`src/rtl/alu_share_ctrl_pkg.sv`:
```
// Shared definitions for the ALU sharing controller: op codes, FSM states
// and the op-legality check.
package alu_pkg;

  localparam logic [2:0] ALU_ADD = 3'b010;
  localparam logic [2:0] ALU_MUL = 3'b100;
  localparam logic [2:0] ALU_SUB = 3'b110;
  localparam logic [2:0] ALU_AND = 3'b000;
  localparam logic [2:0] ALU_OR  = 3'b001;

  typedef enum logic [1:0] {
    ST_IDLE = 2'd0,
    ST_EXEC = 2'd1,
    ST_CAPT = 2'd2,
    ST_RESP = 2'd3
  } state_t;

  // True for the five op codes the ALU implements.
  function automatic logic op_legal(input logic [2:0] op);
    return (op == ALU_ADD) || (op == ALU_MUL) || (op == ALU_SUB) ||
           (op == ALU_AND) || (op == ALU_OR);
  endfunction

endpackage

```
`src/rtl/alu_share_ctrl_if.sv`:
```
// Request and response channels between the issue stages and the ALU
// sharing controller. The issue side is the master, the controller the slave.
interface alu_share_ctrl_if #(
  parameter int DATA_W = 32
);
  logic              req0_valid;
  logic              req0_ready;
  logic [2:0]        req0_op;
  logic [DATA_W-1:0] req0_a;
  logic [DATA_W-1:0] req0_b;

  logic              req1_valid;
  logic              req1_ready;
  logic [2:0]        req1_op;
  logic [DATA_W-1:0] req1_a;
  logic [DATA_W-1:0] req1_b;

  logic              resp_valid;
  logic              resp_ready;
  logic              resp_id;
  logic [DATA_W-1:0] resp_data;
  logic              resp_zero;
  logic              resp_err;

  modport master (
    output req0_valid, req0_op, req0_a, req0_b,
    output req1_valid, req1_op, req1_a, req1_b,
    output resp_ready,
    input  req0_ready, req1_ready,
    input  resp_valid, resp_id, resp_data, resp_zero, resp_err
  );

  modport slave (
    input  req0_valid, req0_op, req0_a, req0_b,
    input  req1_valid, req1_op, req1_a, req1_b,
    input  resp_ready,
    output req0_ready, req1_ready,
    output resp_valid, resp_id, resp_data, resp_zero, resp_err
  );
endinterface

```
`src/rtl/alu_share_ctrl_arb.sv`:
```
// Two-way round-robin arbiter. A lone requester always wins; on contention
// the requester that did not win last time gets the grant. The pointer only
// moves when a grant is actually taken.
module rr_arbiter2 #(
  parameter int RR_INIT = 0
) (
  input  logic clk_i,
  input  logic rst_i,
  input  logic valid0_i,
  input  logic valid1_i,
  input  logic accept_i,
  output logic grant0_o,
  output logic grant1_o
);

  // last_grant resets to the requester that does NOT hold priority.
  localparam logic LAST_RST = (RR_INIT == 0) ? 1'b1 : 1'b0;

  logic last_q;
  logic last_d;

  // Grant decode from the requests and the last winner.
  always_comb begin
    grant0_o = valid0_i & (~valid1_i | last_q);
    grant1_o = valid1_i & (~valid0_i | ~last_q);
    last_d   = last_q;
    if (accept_i) begin
      last_d = grant1_o;
    end
  end

  // Last-winner register.
  always_ff @(posedge clk_i or posedge rst_i) begin
    if (rst_i) begin
      last_q <= LAST_RST;
    end else begin
      last_q <= last_d;
    end
  end

endmodule

```
`src/rtl/alu_share_ctrl.sv`:
```
// Shares one registered ALU between two requesters. One op is in flight at
// a time: IDLE accepts, EXEC presents operands, CAPT grabs the ALU result,
// RESP holds the response until the consumer takes it.
//
//  state | meaning
//  IDLE  | ready follows arbiter grant; accept latches op/operands
//  EXEC  | operand regs drive the ALU, ALU samples at end of cycle
//  CAPT  | ALU result registered into the response, zero/err set
//  RESP  | resp_valid high until resp_ready
module alu_share_ctrl
  import alu_pkg::*;
#(
  parameter int DATA_W  = 32,
  parameter int CNT_W   = 16,
  parameter int RR_INIT = 0
) (
  input  logic              clk_i,
  input  logic              rst_i,
  alu_share_ctrl_if.slave   bus,
  output logic [DATA_W-1:0] alu_data1_o,
  output logic [DATA_W-1:0] alu_data2_o,
  output logic [2:0]        alu_ctrl_o,
  input  logic [DATA_W-1:0] alu_data_i,
  output logic [CNT_W-1:0]  grant_cnt0_o,
  output logic [CNT_W-1:0]  grant_cnt1_o
);

  localparam logic [CNT_W-1:0] CNT_ONE = {{(CNT_W-1){1'b0}}, 1'b1};

  state_t            state_q, state_d;
  logic              grant0, grant1;
  logic              idle, accept;
  logic [2:0]        op_q;
  logic [DATA_W-1:0] a_q, b_q;
  logic              id_q;
  logic [DATA_W-1:0] data_q;
  logic              zero_q, err_q;
  logic [CNT_W-1:0]  cnt0_q, cnt1_q;

  assign idle   = (state_q == ST_IDLE);
  assign accept = idle & (grant0 | grant1);

  rr_arbiter2 #(.RR_INIT(RR_INIT)) u_arb (
    .clk_i    (clk_i),
    .rst_i    (rst_i),
    .valid0_i (bus.req0_valid),
    .valid1_i (bus.req1_valid),
    .accept_i (accept),
    .grant0_o (grant0),
    .grant1_o (grant1)
  );

  assign bus.req0_ready = idle & grant0;
  assign bus.req1_ready = idle & grant1;

  assign bus.resp_valid = (state_q == ST_RESP);
  assign bus.resp_id    = id_q;
  assign bus.resp_data  = data_q;
  assign bus.resp_zero  = zero_q;
  assign bus.resp_err   = err_q;

  // Illegal codes run as AND so the ALU still produces a defined result.
  assign alu_data1_o  = a_q;
  assign alu_data2_o  = b_q;
  assign alu_ctrl_o   = op_legal(op_q) ? op_q : ALU_AND;
  assign grant_cnt0_o = cnt0_q;
  assign grant_cnt1_o = cnt1_q;

  // Next-state decode.
  always_comb begin
    state_d = state_q;
    unique case (state_q)
      ST_IDLE: if (accept) state_d = ST_EXEC;
      ST_EXEC: state_d = ST_CAPT;
      ST_CAPT: state_d = ST_RESP;
      ST_RESP: if (bus.resp_ready) state_d = ST_IDLE;
      default: state_d = ST_IDLE;
    endcase
  end

  // State register.
  always_ff @(posedge clk_i or posedge rst_i) begin
    if (rst_i) begin
      state_q <= ST_IDLE;
    end else begin
      state_q <= state_d;
    end
  end

  // Operand capture on accept; held through RESP so the ALU output is stable.
  always_ff @(posedge clk_i or posedge rst_i) begin
    if (rst_i) begin
      op_q <= '0;
      a_q  <= '0;
      b_q  <= '0;
      id_q <= 1'b0;
    end else if (accept) begin
      op_q <= grant1 ? bus.req1_op : bus.req0_op;
      a_q  <= grant1 ? bus.req1_a  : bus.req0_a;
      b_q  <= grant1 ? bus.req1_b  : bus.req0_b;
      id_q <= grant1;
    end
  end

  // Response capture from the registered ALU output.
  always_ff @(posedge clk_i or posedge rst_i) begin
    if (rst_i) begin
      data_q <= '0;
      zero_q <= 1'b0;
      err_q  <= 1'b0;
    end else if (state_q == ST_CAPT) begin
      data_q <= alu_data_i;
      zero_q <= (alu_data_i == '0);
      err_q  <= ~op_legal(op_q);
    end
  end

  // Saturating per-requester grant counters.
  always_ff @(posedge clk_i or posedge rst_i) begin
    if (rst_i) begin
      cnt0_q <= '0;
      cnt1_q <= '0;
    end else if (accept) begin
      if (grant0 && (cnt0_q != '1)) cnt0_q <= cnt0_q + CNT_ONE;
      if (grant1 && (cnt1_q != '1)) cnt1_q <= cnt1_q + CNT_ONE;
    end
  end

endmodule

```
`src/flat_wrapper.sv`:
```
// flat-port wrapper written by rule: the top's interface ports become plain ports
module alu_share_ctrl_flat import alu_pkg::*;
#(
  parameter int DATA_W  = 32,
  parameter int CNT_W   = 16,
  parameter int RR_INIT = 0
)
  (clk_i, rst_i, alu_data1_o, alu_data2_o, alu_ctrl_o, alu_data_i, grant_cnt0_o, grant_cnt1_o, bus_req0_valid, bus_req0_op, bus_req0_a, bus_req0_b, bus_req1_valid, bus_req1_op, bus_req1_a, bus_req1_b, bus_resp_ready, bus_req0_ready, bus_req1_ready, bus_resp_valid, bus_resp_id, bus_resp_data, bus_resp_zero, bus_resp_err);
  alu_share_ctrl_if #(.DATA_W(DATA_W)) bus_i ();
  input  logic clk_i;
  input  logic rst_i;
  output logic [DATA_W-1:0] alu_data1_o;
  output logic [DATA_W-1:0] alu_data2_o;
  output logic [2:0] alu_ctrl_o;
  input  logic [DATA_W-1:0] alu_data_i;
  output logic [CNT_W-1:0] grant_cnt0_o;
  output logic [CNT_W-1:0] grant_cnt1_o;
  input wire logic [$bits(bus_i.req0_valid)-1:0] bus_req0_valid;
  input wire logic [$bits(bus_i.req0_op)-1:0] bus_req0_op;
  input wire logic [$bits(bus_i.req0_a)-1:0] bus_req0_a;
  input wire logic [$bits(bus_i.req0_b)-1:0] bus_req0_b;
  input wire logic [$bits(bus_i.req1_valid)-1:0] bus_req1_valid;
  input wire logic [$bits(bus_i.req1_op)-1:0] bus_req1_op;
  input wire logic [$bits(bus_i.req1_a)-1:0] bus_req1_a;
  input wire logic [$bits(bus_i.req1_b)-1:0] bus_req1_b;
  input wire logic [$bits(bus_i.resp_ready)-1:0] bus_resp_ready;
  output wire logic [$bits(bus_i.req0_ready)-1:0] bus_req0_ready;
  output wire logic [$bits(bus_i.req1_ready)-1:0] bus_req1_ready;
  output wire logic [$bits(bus_i.resp_valid)-1:0] bus_resp_valid;
  output wire logic [$bits(bus_i.resp_id)-1:0] bus_resp_id;
  output wire logic [$bits(bus_i.resp_data)-1:0] bus_resp_data;
  output wire logic [$bits(bus_i.resp_zero)-1:0] bus_resp_zero;
  output wire logic [$bits(bus_i.resp_err)-1:0] bus_resp_err;
  assign bus_i.req0_valid = bus_req0_valid;
  assign bus_i.req0_op = bus_req0_op;
  assign bus_i.req0_a = bus_req0_a;
  assign bus_i.req0_b = bus_req0_b;
  assign bus_i.req1_valid = bus_req1_valid;
  assign bus_i.req1_op = bus_req1_op;
  assign bus_i.req1_a = bus_req1_a;
  assign bus_i.req1_b = bus_req1_b;
  assign bus_i.resp_ready = bus_resp_ready;
  assign bus_req0_ready = bus_i.req0_ready;
  assign bus_req1_ready = bus_i.req1_ready;
  assign bus_resp_valid = bus_i.resp_valid;
  assign bus_resp_id = bus_i.resp_id;
  assign bus_resp_data = bus_i.resp_data;
  assign bus_resp_zero = bus_i.resp_zero;
  assign bus_resp_err = bus_i.resp_err;
  alu_share_ctrl #(.DATA_W(DATA_W), .CNT_W(CNT_W), .RR_INIT(RR_INIT)) u_core (.clk_i(clk_i), .rst_i(rst_i), .bus(bus_i), .alu_data1_o(alu_data1_o), .alu_data2_o(alu_data2_o), .alu_ctrl_o(alu_ctrl_o), .alu_data_i(alu_data_i), .grant_cnt0_o(grant_cnt0_o), .grant_cnt1_o(grant_cnt1_o));
endmodule
```
`config.mk`:
```
export PLATFORM = asap7
export DESIGN_NAME = alu_share_ctrl_flat
export DESIGN_NICKNAME = d
export VERILOG_FILES = /design/src/rtl/alu_share_ctrl_pkg.sv /design/src/rtl/alu_share_ctrl_if.sv /design/src/rtl/alu_share_ctrl_arb.sv /design/src/rtl/alu_share_ctrl.sv /design/src/flat_wrapper.sv
export SDC_FILE = /design/constraint.sdc
export NUM_CORES = 1
export LEC_CHECK = 0
export BUFFER_PORTS_ARGS = -buffer_cell BUFx4_ASAP7_75t_R
export CAP_MARGIN = 20
export CORE_UTILIZATION = 46
export CORNER = WC
export DETAILED_ROUTE_END_ITERATION = 12
export GPL_TIMING_DRIVEN = 0
export PLACE_DENSITY_LB_ADDON = 0.12
export SYNTH_ARGS = -nofsm -noshare
export SYNTH_HDL_FRONTEND = slang
export SYNTH_HIERARCHICAL = 1
export SYNTH_MINIMUM_KEEP_SIZE = 0
export SYNTH_SLANG_ARGS = --single-unit
```
`constraint.sdc`:
```
# times in ps, capacitances in fF
create_clock -name clk_i -period 710 [get_ports clk_i]
set_input_delay 142 -clock clk_i [delete_from_list [all_inputs] [get_ports clk_i]]
set_output_delay 142 -clock clk_i [all_outputs]
set_load 0.5 [all_outputs]
```
# ---- Word level (Yosys, flattened, before mapping)
# Cells that the tools add are included.
dict set report op_classes {
  eq_ne 11
  add_sub_neg 2
  n_bitwise 12
  n_reduce_logical 12
  mux 7
}
# cell count
set op_table {}
lappend op_table {{$mux W32} 2}
lappend op_table {{$add A16 B1 Y16 const B} 2}
lappend op_table {{$logic_not A32 Y1} 1}
lappend op_table {{$ne A16 B16 Y1 const B} 2}
lappend op_table {{$pmux W2 S4} 1}
lappend op_table {{$eq A3 B3 Y1 const B} 2}
lappend op_table {{$mux W3} 2}
lappend op_table {{$reduce_and A2 Y1} 3}
lappend op_table {{$and A1 B1 Y1} 5}
lappend op_table {{$eq A2 B2 Y1 const B} 2}
lappend op_table {{$logic_or A1 B1 Y1} 4}
lappend op_table {{$mux W2} 2}
lappend op_table {{$ne A2 B2 Y1 const B} 2}
lappend op_table {{$not A1 Y1} 4}
lappend op_table {{$eq A3 B1 Y1 const B} 1}
lappend op_table {{$eq A3 B2 Y1 const B} 1}
lappend op_table {{$logic_not A3 Y1} 1}
lappend op_table {{$or A1 B1 Y1} 3}
lappend op_table {{$eq A2 B1 Y1 const B} 1}
lappend op_table {{$logic_and A1 B1 Y1} 2}
lappend op_table {{$logic_not A2 Y1} 1}
dict set report word_totals {
  regBits 137
  out_inout_bits 137
  input_bits 171
  word_cells 55
}

# ---- Depth between registers and ports, before layout
# Gate-level depths: netlist (run 1).
dict set report depth {
  depth_word 7
  ltp_mapped 8
  ltp_nobuf 6
}

# ---- Cells and area by module
# Netlist (run 1), hierarchy kept.
# mod area_per_inst_um2 cells_per_inst instances seq_area_each_um2
set by_module_without_submodules {}
lappend by_module_without_submodules {alu_share_ctrl 104.218 762 1 51.555}
lappend by_module_without_submodules {rr_arbiter2 0.933 8 1 0.379}

# ---- Worst setup path after synthesis (run 1)
# Ideal clock, no wire load.
dict set report synth_path {
  kind {input to register}
  startpoint {in bus_req0_valid}
  endpoint {reg u_core.cnt1_q[14] (netlist: u_core/grant_cnt1_o[14])}
  cell_stages 7
  arrival_time_ps 455.9
  setup_slack_ps 216.9
  n_path_buf 1
  t_required_ps 672.8
  setup_time_ps 37.2
  path_cell_list {INVx2 OA21x2 BUFx2 NAND3x1 OR5x2 OR5x1 XNOR2x1}
}
dict set report synth_between {
  elab_chain_cells 6
  word_cells_on_any_way 8
  classes_between {bitwise: 6; reduce/logical: 2}
}
# item line_no
set synth_lines {}
lappend synth_lines {{start: declaration} flat_wrapper.sv:18} ;# input wire logic [$bits(bus_i.req0_valid)-1:0] bus_req0_valid;
lappend synth_lines {{$not A1 Y1 (*)} alu_share_ctrl_arb.sv:25} ;# grant1_o = valid1_i & (~valid0_i | ~last_q);
lappend synth_lines {{$or A1 B1 Y1 (*)} alu_share_ctrl_arb.sv:25}
lappend synth_lines {{$and A1 B1 Y1 (*)} alu_share_ctrl_arb.sv:25}
lappend synth_lines {{named net u_core.grant1} alu_share_ctrl.sv:31} ;# logic grant0, grant1;
lappend synth_lines {{$or A1 B1 Y1} alu_share_ctrl.sv:41} ;# assign accept = idle & (grant0 | grant1);
lappend synth_lines {{$and A1 B1 Y1} alu_share_ctrl.sv:41}
lappend synth_lines {{$reduce_and A2 Y1 (no line) (*)} --}
lappend synth_lines {{end signal: assignment} alu_share_ctrl.sv:125} ;# if (grant1 && (cnt1_q != '1)) cnt1_q <= cnt1_q + CNT_ONE;
lappend synth_lines {{end: declaration} alu_share_ctrl.sv:38} ;# logic [CNT_W-1:0] cnt0_q, cnt1_q;
# The timed path passes the listed nets; every way through them passes the cells marked *.
# A chain may end at the register's enable or synchronous reset.

# ---- Final worst setup path (run 1)
dict set report layout_path {
  startpoint {reg u_core.u_arb.last_q}
  endpoint {out bus_req1_ready}
}
dict set report layout_between {
  elab_chain_cells 4
}
# item line_no
set layout_lines {}
lappend layout_lines {{start: declaration} alu_share_ctrl_arb.sv:19} ;# logic last_q;
lappend layout_lines {{start signal: assignment} alu_share_ctrl_arb.sv:37} ;# last_q <= last_d;
lappend layout_lines {{$not A1 Y1} alu_share_ctrl_arb.sv:25}
lappend layout_lines {{$or A1 B1 Y1} alu_share_ctrl_arb.sv:25}
lappend layout_lines {{$and A1 B1 Y1} alu_share_ctrl_arb.sv:25}
lappend layout_lines {{named net u_core.grant1} alu_share_ctrl.sv:31}
lappend layout_lines {{$and A1 B1 Y1} alu_share_ctrl.sv:54} ;# assign bus.req1_ready = idle & grant1;
lappend layout_lines {{end: declaration} flat_wrapper.sv:28} ;# output wire logic [$bits(bus_i.req1_ready)-1:0] bus_req1_ready;
# The timed path passes the listed nets, and every way through them passes these cells.

==> results of run 1 <==
==> path summary, 6_finish.rpt <==
check | cells past startpoint | to | slack, ps | startpoint
hold reg to reg | 1 | u_core/alu_data2_o[7]$_DFFE_PP0P_ | 83 | u_core/alu_data2_o[7]$_DFFE_PP0P_
setup reg to reg | 6 | u_core/grant_cnt1_o[14]$_DFFE_PP0P_ | 224 | u_core/u_arb/last_q$_DFFE_PP1P_
min in group clk_i | 2 | u_core/state_q[0]$_DFFE_PP0P_ | 41 | bus_resp_ready
hold / removal | 2 | u_core/u_arb/last_q$_DFFE_PP1P_ | 30 | rst_i
max in group asynchronous | 3 | u_core/alu_data1_o[8]$_DFFE_PP0P_ | 527 | rst_i
setup / recovery | 5 | bus_req1_ready | 75 | u_core/u_arb/last_q$_DFFE_PP1P_
==> worst register-to-register path, stage by stage (launching register included) <==
cell and delay (ps):
DFFASRHQNx1 102, OA21x2 51, BUFx2 58, NAND3x1 34, OR5x2 103, OR5x1 85, XNOR2x1 21
==> logic make-up (layout without fill, tap and decap cells) <==
family / Yosys count / in the layout / synth area share
AOI/OAI and AO/OA: 218 / 218 / 0.2281
and+or+nand+nor: 140 / 140 / 0.1259
buffers and inverters: 250 / 591 / 0.1158
xor gates and xnor gates: 23 / 23 / 0.03550
other: 2 / 137 / 0.0008319
DFF: 137 / 137 / 0.4939
==> stage by stage <==
stage	setup slack, ps	power [µW]	cells	instance area [µm²]	util
final	75.25	940.2	1356	151.3	0.6764
after global routing	53.04	977.3	1356	151.3	0.6764
after CTS	72.51	946.7	1356	151.3	0.6764
after detailed placement	131.6	783.5	1324	146.4	0.6545
after global placement	119.0	778.2	1322	145.6	0.6508
after floorplan	216.9	589.8	905	111.1	-
==> metal layers <==
layer / up-vias / routed length (µm)
M4: 200 / 375
M3: 616 / 1153
M1: 3240 / -
M6: 0 / 0
M7: - / 0
M2: 4374 / 829
M5: 0 / 192
==> synth_stat cells <==
library cell    n
OAI21x1         6
OR4x1          16
OA211x2        69
AOI21x1        71
XNOR2x2        20
NOR3x1          2
NAND3x1         2
AO22x1          1
TIEHIx1         2
XNOR2x1         3
BUFx2          38
OA21x2         33
AND4x1          3
NOR2x1         14
INVx1         207
AO21x1         35
AND3x1          8
OR4x2           1
OAI22x1         1
DFFASRHQNx1   137
OR5x1          10
OR3x2           1
AO21x2          1
NAND2x1        69
OR2x2           1
OR3x1           6
AOI22x1         1
AND2x2          5
BUFx3           2
INVx2           3
OR5x2           2
==> power breakdown <==
part           internal [µW]  switching (µW)  leakage, µW
Combinational            252             170         1.16
Sequential               297            55.5        0.360
Clock                   87.4            76.5       0.0906
==> flip-flops by register name, indices dropped and copies added, names as in the netlist <==
register,count
u_core/alu_data1_o,32
u_core/alu_data2_o,32
u_core/bus.resp_data,32
u_core/grant_cnt0_o,16
u_core/grant_cnt1_o,16
u_core/op_q,3
u_core/state_q,2
u_core/bus.resp_err,1
u_core/bus.resp_id,1
u_core/bus.resp_zero,1
u_core/u_arb/last_q,1
==> final cells by class <==
| cell class | count | area (µm²) | area share |
|---|---|---|---|
| repair buffers | 309 | 32.09 | 0.2121 |
| clock buffers | 19 | 3.514 | 0.02322 |
| flip-flops and latches | 137 | 51.93 | 0.3432 |
| clock inverters | 13 | 1.385 | 0.009153 |
| plain buffers | 40 | 2.945 | 0.01946 |
| tie cells | 137 | 5.992 | 0.03960 |
| well taps | 110 | 3.208 | 0.02120 |
| inverters | 210 | 9.302 | 0.06147 |
| multi-input cells | 381 | 40.96 | 0.2706 |
==> reports/qor.txt, run 1 <==
Run status -> finished, final reports clean
Core Area -> 223.7 µm²
Worst hold slack -> 30.39 ps
First-pass GRT wire length -> 4102 µm
CP Launch Type -> flop
DR pass1 iterations -> 4
CTS root buffer -> BUFx4
CP required -> 568 ps
Routed len/inst -> 1.880 µm
Area growth syn-to-layout -> 43.91%
Mapped Area -> 105.2 µm²
Pleak -> 1.610 µW
Setup CP Type -> flop to output pin
HP Class -> primary input to async pin
Port bufs -> 307
Routed Antenna Nets -> 0
Die X -> 17.12 µm
Htree depth -> 4
Largest net degree at the start of global routing -> 57
Total number of vias -> 8430
Max-cap check violation count -> 0
Most frequent cells in the layout -> 308 x BUFx4, 206 x INVx1, 137 x DFFASRHQNx1, 137 x TIEHIx1, 71 x AOI21x1
Grt total ovfl -> 0
Pwr per Cell Area -> 6213 mW/mm²
Synth area leader -> DFFASRHQNx1
Ranking of synthesized cells by area -> DFFASRHQNx1 49%, INVx1 8.6%, AOI21x1 7.9%, OA211x2 7.7%, NAND2x1 5.7%
Gr usage total -> 0.1081
Crit-path leading delay family -> buffers and inverters
Num CTS Buffers -> 17
Number of remaining DRC errors -> 0
Die area -> 293.1 µm²
CTS tree -> done
Final Max Slew Viols -> 0
Clk sinks -> 137
Seq cells post-synth -> 137
# diodes -> 0
Warning count from the yosys run -> 34
Final setup TNS -> 0 ps
Worst Path Max Fanout -> 10
Layout cell share with drive strength beyond 1 -> 0.4157
GRT M2 Usage -> 0.2185
Post-synthesis sequential area ratio -> 0.4939
Slew margin rel. -> 0.6074
Vias in the first global route -> 8241
Clock Skew -> 7.882 ps
Clock Path Buffers -> 2
Crit path buffers/inverters -> 3
I/O pin cnt -> 308
Routed WL -> 2549 µm
DRT iter0 DRCs -> 183
Worst Path Arrival -> 493 ps
Peak supply drop -> 2.323 mV
Synth Instances -> 770
Netlist cell types -> 31
Most used routing layer -> M2
Crit. End Element -> output pin
Most common cell after layout, fill and taps aside -> BUFx4
Syn avg cell area -> 0.1366 µm²
Row cnt -> 55
Nets -> 1404
Die span in y -> 17.12 µm
Layout fillers -> 1241
Final hold vios -> 0
Worst slew pin tran -> 125.6 ps
M4 usage in global routing -> 0.07175
Gpl congestion -> 0.5640
Tcrit/Tclk final -> 0.8940
Fin crit period -> 634.8 ps
Number of gates resized after cts -> 0
Number of setup buffers added after CTS -> 0
Slowest stage delay, CP -> 110 ps
Unrepaired setup endpoints after global routing -> false
GR Util M3 -> 0.1954
DP HPWL -> 2073 µm
Worst path cell trace -> OA21x2 -> BUFx2 -> NAND3x1 -> INVx1 -> BUFx4
Via density -> 6.217
Setup Viol. Count Final -> 0
Cts hold-fix bufs -> 0
Slowest cell on the critical path -> DFFASRHQNx1
Post-synth top area share -> 0.4939
Fmax -> 1575 MHz
Worst-skew pair later-pin latency -> 123 ps
Initial Util -> 0.4700
Clock-pin slew on the worst setup and hold paths -> 21 ps
No activity file was read; power rests on OpenSTA's default activity.
==> run 2, diff against run 1 <==
Settings changed: RECOVER_POWER set to 100.
==> run 2 against run 1 <==
Register-to-register slack about the same; the run now ends with max-slew violations unresolved; clock-buffer cell count is the same; critical endpoint unchanged; highest routed layer unchanged; via count grew 0.42%; final area is 0.49% lower; clock skew increased by 0.11 ps; routed wire length increased by 0.27%; fmax decreased by 0.54%; die area unchanged; critical path depth did not move; first-iteration DRC count shrank 19%; setup slack worse by 3.5 ps; sequential power about the same.
==> reports/qor.txt, run 2 (synthesis gave the netlist of run 1 again) <==
Number of gates resized after cts -> 0
DRT iter0 DRCs -> 149
Routed Antenna Nets -> 0
Slowest stage delay, CP -> 110 ps
Cell Count, Final, Fillers Out -> 1356
Final setup TNS -> 0 ps
CTS root buffer -> BUFx4
Slew margin rel. -> -0.7580
Row cnt -> 55
Post-layout instance area -> 150.6 µm²
Via density -> 6.243
Fin crit period -> 638.2 ps
Largest net degree at the start of global routing -> 57
Total number of vias -> 8465
Nets -> 1404
Routed WL -> 2556 µm
Gpl congestion -> 0.5640
# diodes -> 0
Num CTS Buffers -> 17
Most common cell after layout, fill and taps aside -> BUFx4
Number of remaining DRC errors -> 0
DR pass1 iterations -> 4
I/O pin cnt -> 308
Clock-pin slew on the worst setup and hold paths -> 21 ps
Run status -> finished with violations
Post-DP Area -> 146.4 µm²
Layout cell share with drive strength beyond 1 -> 0.4133
Final Max Slew Viols -> 102
Die span in y -> 17.12 µm
Die X -> 17.12 µm
Pwr per Cell Area -> 6238 mW/mm²
Number of setup buffers added after CTS -> 0
Initial Util -> 0.4700
Clk sinks -> 137
Unrepaired setup endpoints after global routing -> false
DP Cell Count -> 1324
Grt total ovfl -> 0
Die area -> 293.1 µm²
Slowest cell on the critical path -> DFFASRHQNx1
Post-layout util -> 0.6731
Htree depth -> 4
Setup Viol. Count Final -> 0
Tcrit/Tclk final -> 0.8989
Setup CP Type -> flop to output pin
Core Area -> 223.7 µm²
Port bufs -> 307
Gr usage total -> 0.1081
Max-cap check violation count -> 0
DP HPWL -> 2073 µm
CP Launch Type -> flop
HP Class -> primary input to async pin
Crit. End Element -> output pin
Final hold vios -> 0
Routed len/inst -> 1.885 µm
Clock Path Buffers -> 2
Pleak -> 1.591 µW
Worst slew pin tran -> 562.6 ps
Worst-skew pair later-pin latency -> 123 ps
First-pass GRT wire length -> 4102 µm
Peak supply drop -> 2.319 mV
Worst path cell trace -> OA21x2 -> BUFx2 -> NAND3x1 -> INVx1 -> BUFx4
Total power -> 939.3 µW
Cts hold-fix bufs -> 0
Worst Path Arrival -> 496 ps
CTS tree -> done
Fmax -> 1567 MHz
Failing checks -> max-slew violations
CP required -> 568 ps
Worst Path Max Fanout -> 10
Clock Skew -> 7.990 ps
Area growth syn-to-layout -> 43.21%
Most frequent cells in the layout -> 308 x BUFx4, 209 x INVx1, 137 x DFFASRHQNx1, 137 x TIEHIx1, 71 x AOI21x1
Vias in the first global route -> 8241
## run 2: cell types whose count changed in the layout (fill, tap and decap cells not counted)
| cell | change |
|---|---|
| INVx1 | +3 |
| BUFx24 | -1 |
| INVx6 | -1 |
| BUFx16f | -1 |
| BUFx2 | +4 |
| INVx2 | -2 |
| BUFx3 | -2 |
## run 2: through the flow
step / hold WS [ps] / setup slack, ps
2_1_floorplan: 79.14 / 216.9
3_3_place_gp: 82.74 / 119.0
3_5_place_dp: 83.36 / 131.6
4_1_cts: 26.97 / 72.51
5_1_grt: 17.30 / 53.04
6_report: 24.77 / 71.79
## run 2: power by group
group	switching, µW	internal, µW	total, µW
Clock	76.6	87.4	164
Combinational	170	251	422
Sequential	55.5	297	353
## run 2: final cells by class
class	instances	area (µm²)
well taps	110	3.208
plain buffers	40	2.916
repair buffers	309	31.48
fillers	1249	73.15
multi-input cells	381	40.96
inverters	210	9.200
clock inverters	13	1.385
tie cells	137	5.992
clock buffers	19	3.514
flip-flops and latches	137	51.93
## run 2: final timing paths
| check | depth (start not counted) | start | slack [ps] | end |
|---|---|---|---|---|
| max | 5 | u_core/u_arb/last_q$_DFFE_PP1P_ | 72 | bus_req1_ready |
| min | 2 | rst_i | 25 | u_core/u_arb/last_q$_DFFE_PP1P_ |
| max reg2reg | 6 | u_core/u_arb/last_q$_DFFE_PP1P_ | 223 | u_core/grant_cnt1_o[9]$_DFFE_PP0P_ |
| min reg2reg | 1 | u_core/alu_data2_o[7]$_DFFE_PP0P_ | 83 | u_core/alu_data2_o[7]$_DFFE_PP0P_ |
| max in group asynchronous | 3 | rst_i | 153 | u_core/alu_data2_o[29]$_DFFE_PP0P_ |
| min in group clk_i | 2 | bus_resp_ready | 41 | u_core/state_q[0]$_DFFE_PP0P_ |
## run 2: layer usage
metal | up-vias | global-route usage | wire length, µm | share of wire
M4 | 200 | 0.07175 | 374 | 0.15
M6 | 0 | 0 | 0 | 0
M1 | 3240 | - | - | -
M2 | 4416 | 0.2185 | 829 | 0.32
M5 | 0 | 0.05440 | 192 | 0.075
M3 | 609 | 0.1954 | 1160 | 0.45
M7 | - | 0 | 0 | 0
## run 2: worst max-delay path, delay by kind of cell, from the launching register on
kind	cells	cell delay, ps
buf+inv	3	169
flops	1	110
compound gates	1	51
simple gates	1	42
==> run 3, diff against run 2 <==
Settings changed: CORE_ASPECT_RATIO set to 1.1.
==> run 3 against run 2 <==
The flow still finishes with violations (max-slew violations); global-route usage fell by 0.20 points; clock-buffer cell count rose by 2; clock power rose by 6%; setup slack improved by 8.7 ps; cell count rose by 0.44%; final area rose by 0.47%; routed wire length fell by 0.39%; non-clock buffer count did not move; register-to-register slack barely moved; utilization barely moved; clock skew fell by 0.27 ps; hold slack got worse by 0.66 ps.
==> reports/qor.txt, run 3 (synthesis gave the netlist of run 1 again) <==
FF+latch area -> 51.93 µm²
First-pass GRT wire length -> 3966 µm
Final setup TNS -> 0 ps
DR pass1 iterations -> 4
Crit. End Element -> output pin
Fmax -> 1589 MHz
Row cnt -> 58
Switch Pwr -> 301.0 µW
Nets -> 1404
DRT iter0 DRCs -> 192
Grt total ovfl -> 0
Layout cell share with drive strength beyond 1 -> 0.4133
Pleak -> 1.609 µW
Post-DP Area -> 146.7 µm²
Fin crit period -> 629.5 ps
Post-place setup slack -> 133.2 ps
Htree depth -> 4
Core Area -> 224.9 µm²
Final Max Slew Viols -> 90
Gr usage total -> 0.1062
Final hold vios -> 0
Setup Viol. Count Final -> 0
Multi-input gate area -> 40.96 µm²
Pwr per Cell Area -> 6272 mW/mm²
Worst-skew pair later-pin latency -> 122 ps
Part of the power in combinational logic -> 0.445
CP required -> 568 ps
Port bufs -> 307
Die area -> 293.1 µm²
Routed WL -> 2546 µm
Clock Skew -> 7.719 ps
CTS root buffer -> BUFx4
Largest net degree at the start of global routing -> 51
CTS tree -> done
Total number of vias -> 8458
Sw frac -> 0.3172
Tcrit/Tclk final -> 0.8866
CP Launch Type -> flop
Post-layout util -> 0.6726
HP Class -> primary input to async pin
PnR worst setup slack -> 80.50 ps
Sequential power share -> 0.372
DP HPWL -> 2056 µm
Gpl congestion -> 0.5818
Clock Path Buffers -> 2
Internal power -> 646.4 µW
Worst slew pin tran -> 527.9 ps
Most common cell after layout, fill and taps aside -> BUFx4
Initial Util -> 0.4675
Vias in the first global route -> 8061
Area growth syn-to-layout -> 43.89%
Layout fillers -> 1278
Run status -> finished with violations
Cts hold-fix bufs -> 0
Num CTS Buffers -> 17
Routed len/inst -> 1.869 µm
Worst Path Max Fanout -> 10
Routed Antenna Nets -> 0
Clk sinks -> 137
Clock-pin slew on the worst setup and hold paths -> 23 ps
Unrepaired setup endpoints after global routing -> false
Failing checks -> max-slew violations
Clock power frac -> 0.183
Setup CP Type -> flop to output pin
Number of gates resized after cts -> 0
# diodes -> 0
Post-layout instance area -> 151.3 µm²
Worst hold slack -> 24.11 ps
Worst Path Arrival -> 488 ps
Number of setup buffers added after CTS -> 0
Number of remaining DRC errors -> 0
Max-cap check violation count -> 0
Die X -> 16.42 µm
I/O pin cnt -> 308
Most frequent cells in the layout -> 308 x BUFx4, 209 x INVx1, 137 x DFFASRHQNx1, 137 x TIEHIx1, 71 x AOI21x1
Peak supply drop -> 2.111 mV
Slew margin rel. -> -0.6498
Via density -> 6.210
Die span in y -> 17.86 µm
run 3: changes by cell type in the layout (fill, tap and decap cells not counted), moves of 2 or more:
cell / before / now
INVx4: 2 / 5
INVx6: 1 / 4
INVx3: 5 / 1
BUFx8: 0 / 2
INVx5: 4 / 1
BUFx2: 44 / 42
run 3: final timing paths:
kind | startpoint | to | slack, ps | cells after the start
max | u_core/u_arb/last_q$_DFFE_PP1P_ | bus_req1_ready | 80 | 5
max reg2reg | u_core/u_arb/last_q$_DFFE_PP1P_ | u_core/op_q[2]$_DFFE_PP0P_ | 224 | 7
max in group asynchronous | rst_i | u_core/grant_cnt1_o[3]$_DFFE_PP0P_ | 81 | 4
min | rst_i | u_core/u_arb/last_q$_DFFE_PP1P_ | 24 | 2
min in group clk_i | bus_resp_ready | u_core/state_q[0]$_DFFE_PP0P_ | 41 | 2
min reg2reg | u_core/alu_data1_o[12]$_DFFE_PP0P_ | u_core/alu_data1_o[12]$_DFFE_PP0P_ | 83 | 1
run 3: stage by stage:
step | cells | total power [µW]
floorplan | 905 | 589.8
global placement | 1328 | 778.0
detailed placement | 1330 | 782.9
CTS | 1362 | 956.2
global route | 1362 | 986.6
finish | 1362 | 949.0
run 3: power groups by stage:
stage | Combinational (µW) | Clock, µW | Sequential (µW)
after floorplan | 240 | 0 | 350
after global placement | 421 | 0 | 357
after detailed placement | 426 | 0 | 356
after CTS | 427 | 176 | 353
after global routing | 446 | 182 | 358
final | 422 | 174 | 353
run 3: final cells by class:
class	instances	area share
timing repair buffer	309	0.2105
inverter	210	0.06081
tie	137	0.03961
clock buffer	21	0.02640
clock inverter	11	0.007131
tap	116	0.02236
multi-input combinational	381	0.2707
buffer	40	0.01927
sequential	137	0.3433
run 3: critical path, cell delays in order (launching register included):
cell         delay [ps]
DFFASRHQNx1         110
OA21x2               52
BUFx2                53
NAND3x1              40
INVx1                51
BUFx4                58
run 3: metal layers:
| layer | global-route usage | up-vias | wire, µm |
|---|---|---|---|
| M4 | 0.07222 | 201 | 384 |
| M1 | - | 3239 | - |
| M5 | 0.05361 | 0 | 199 |
| M7 | 0 | - | 0 |
| M3 | 0.1936 | 587 | 1159 |
| M6 | 0 | 0 | 0 |
| M2 | 0.2117 | 4431 | 803 |
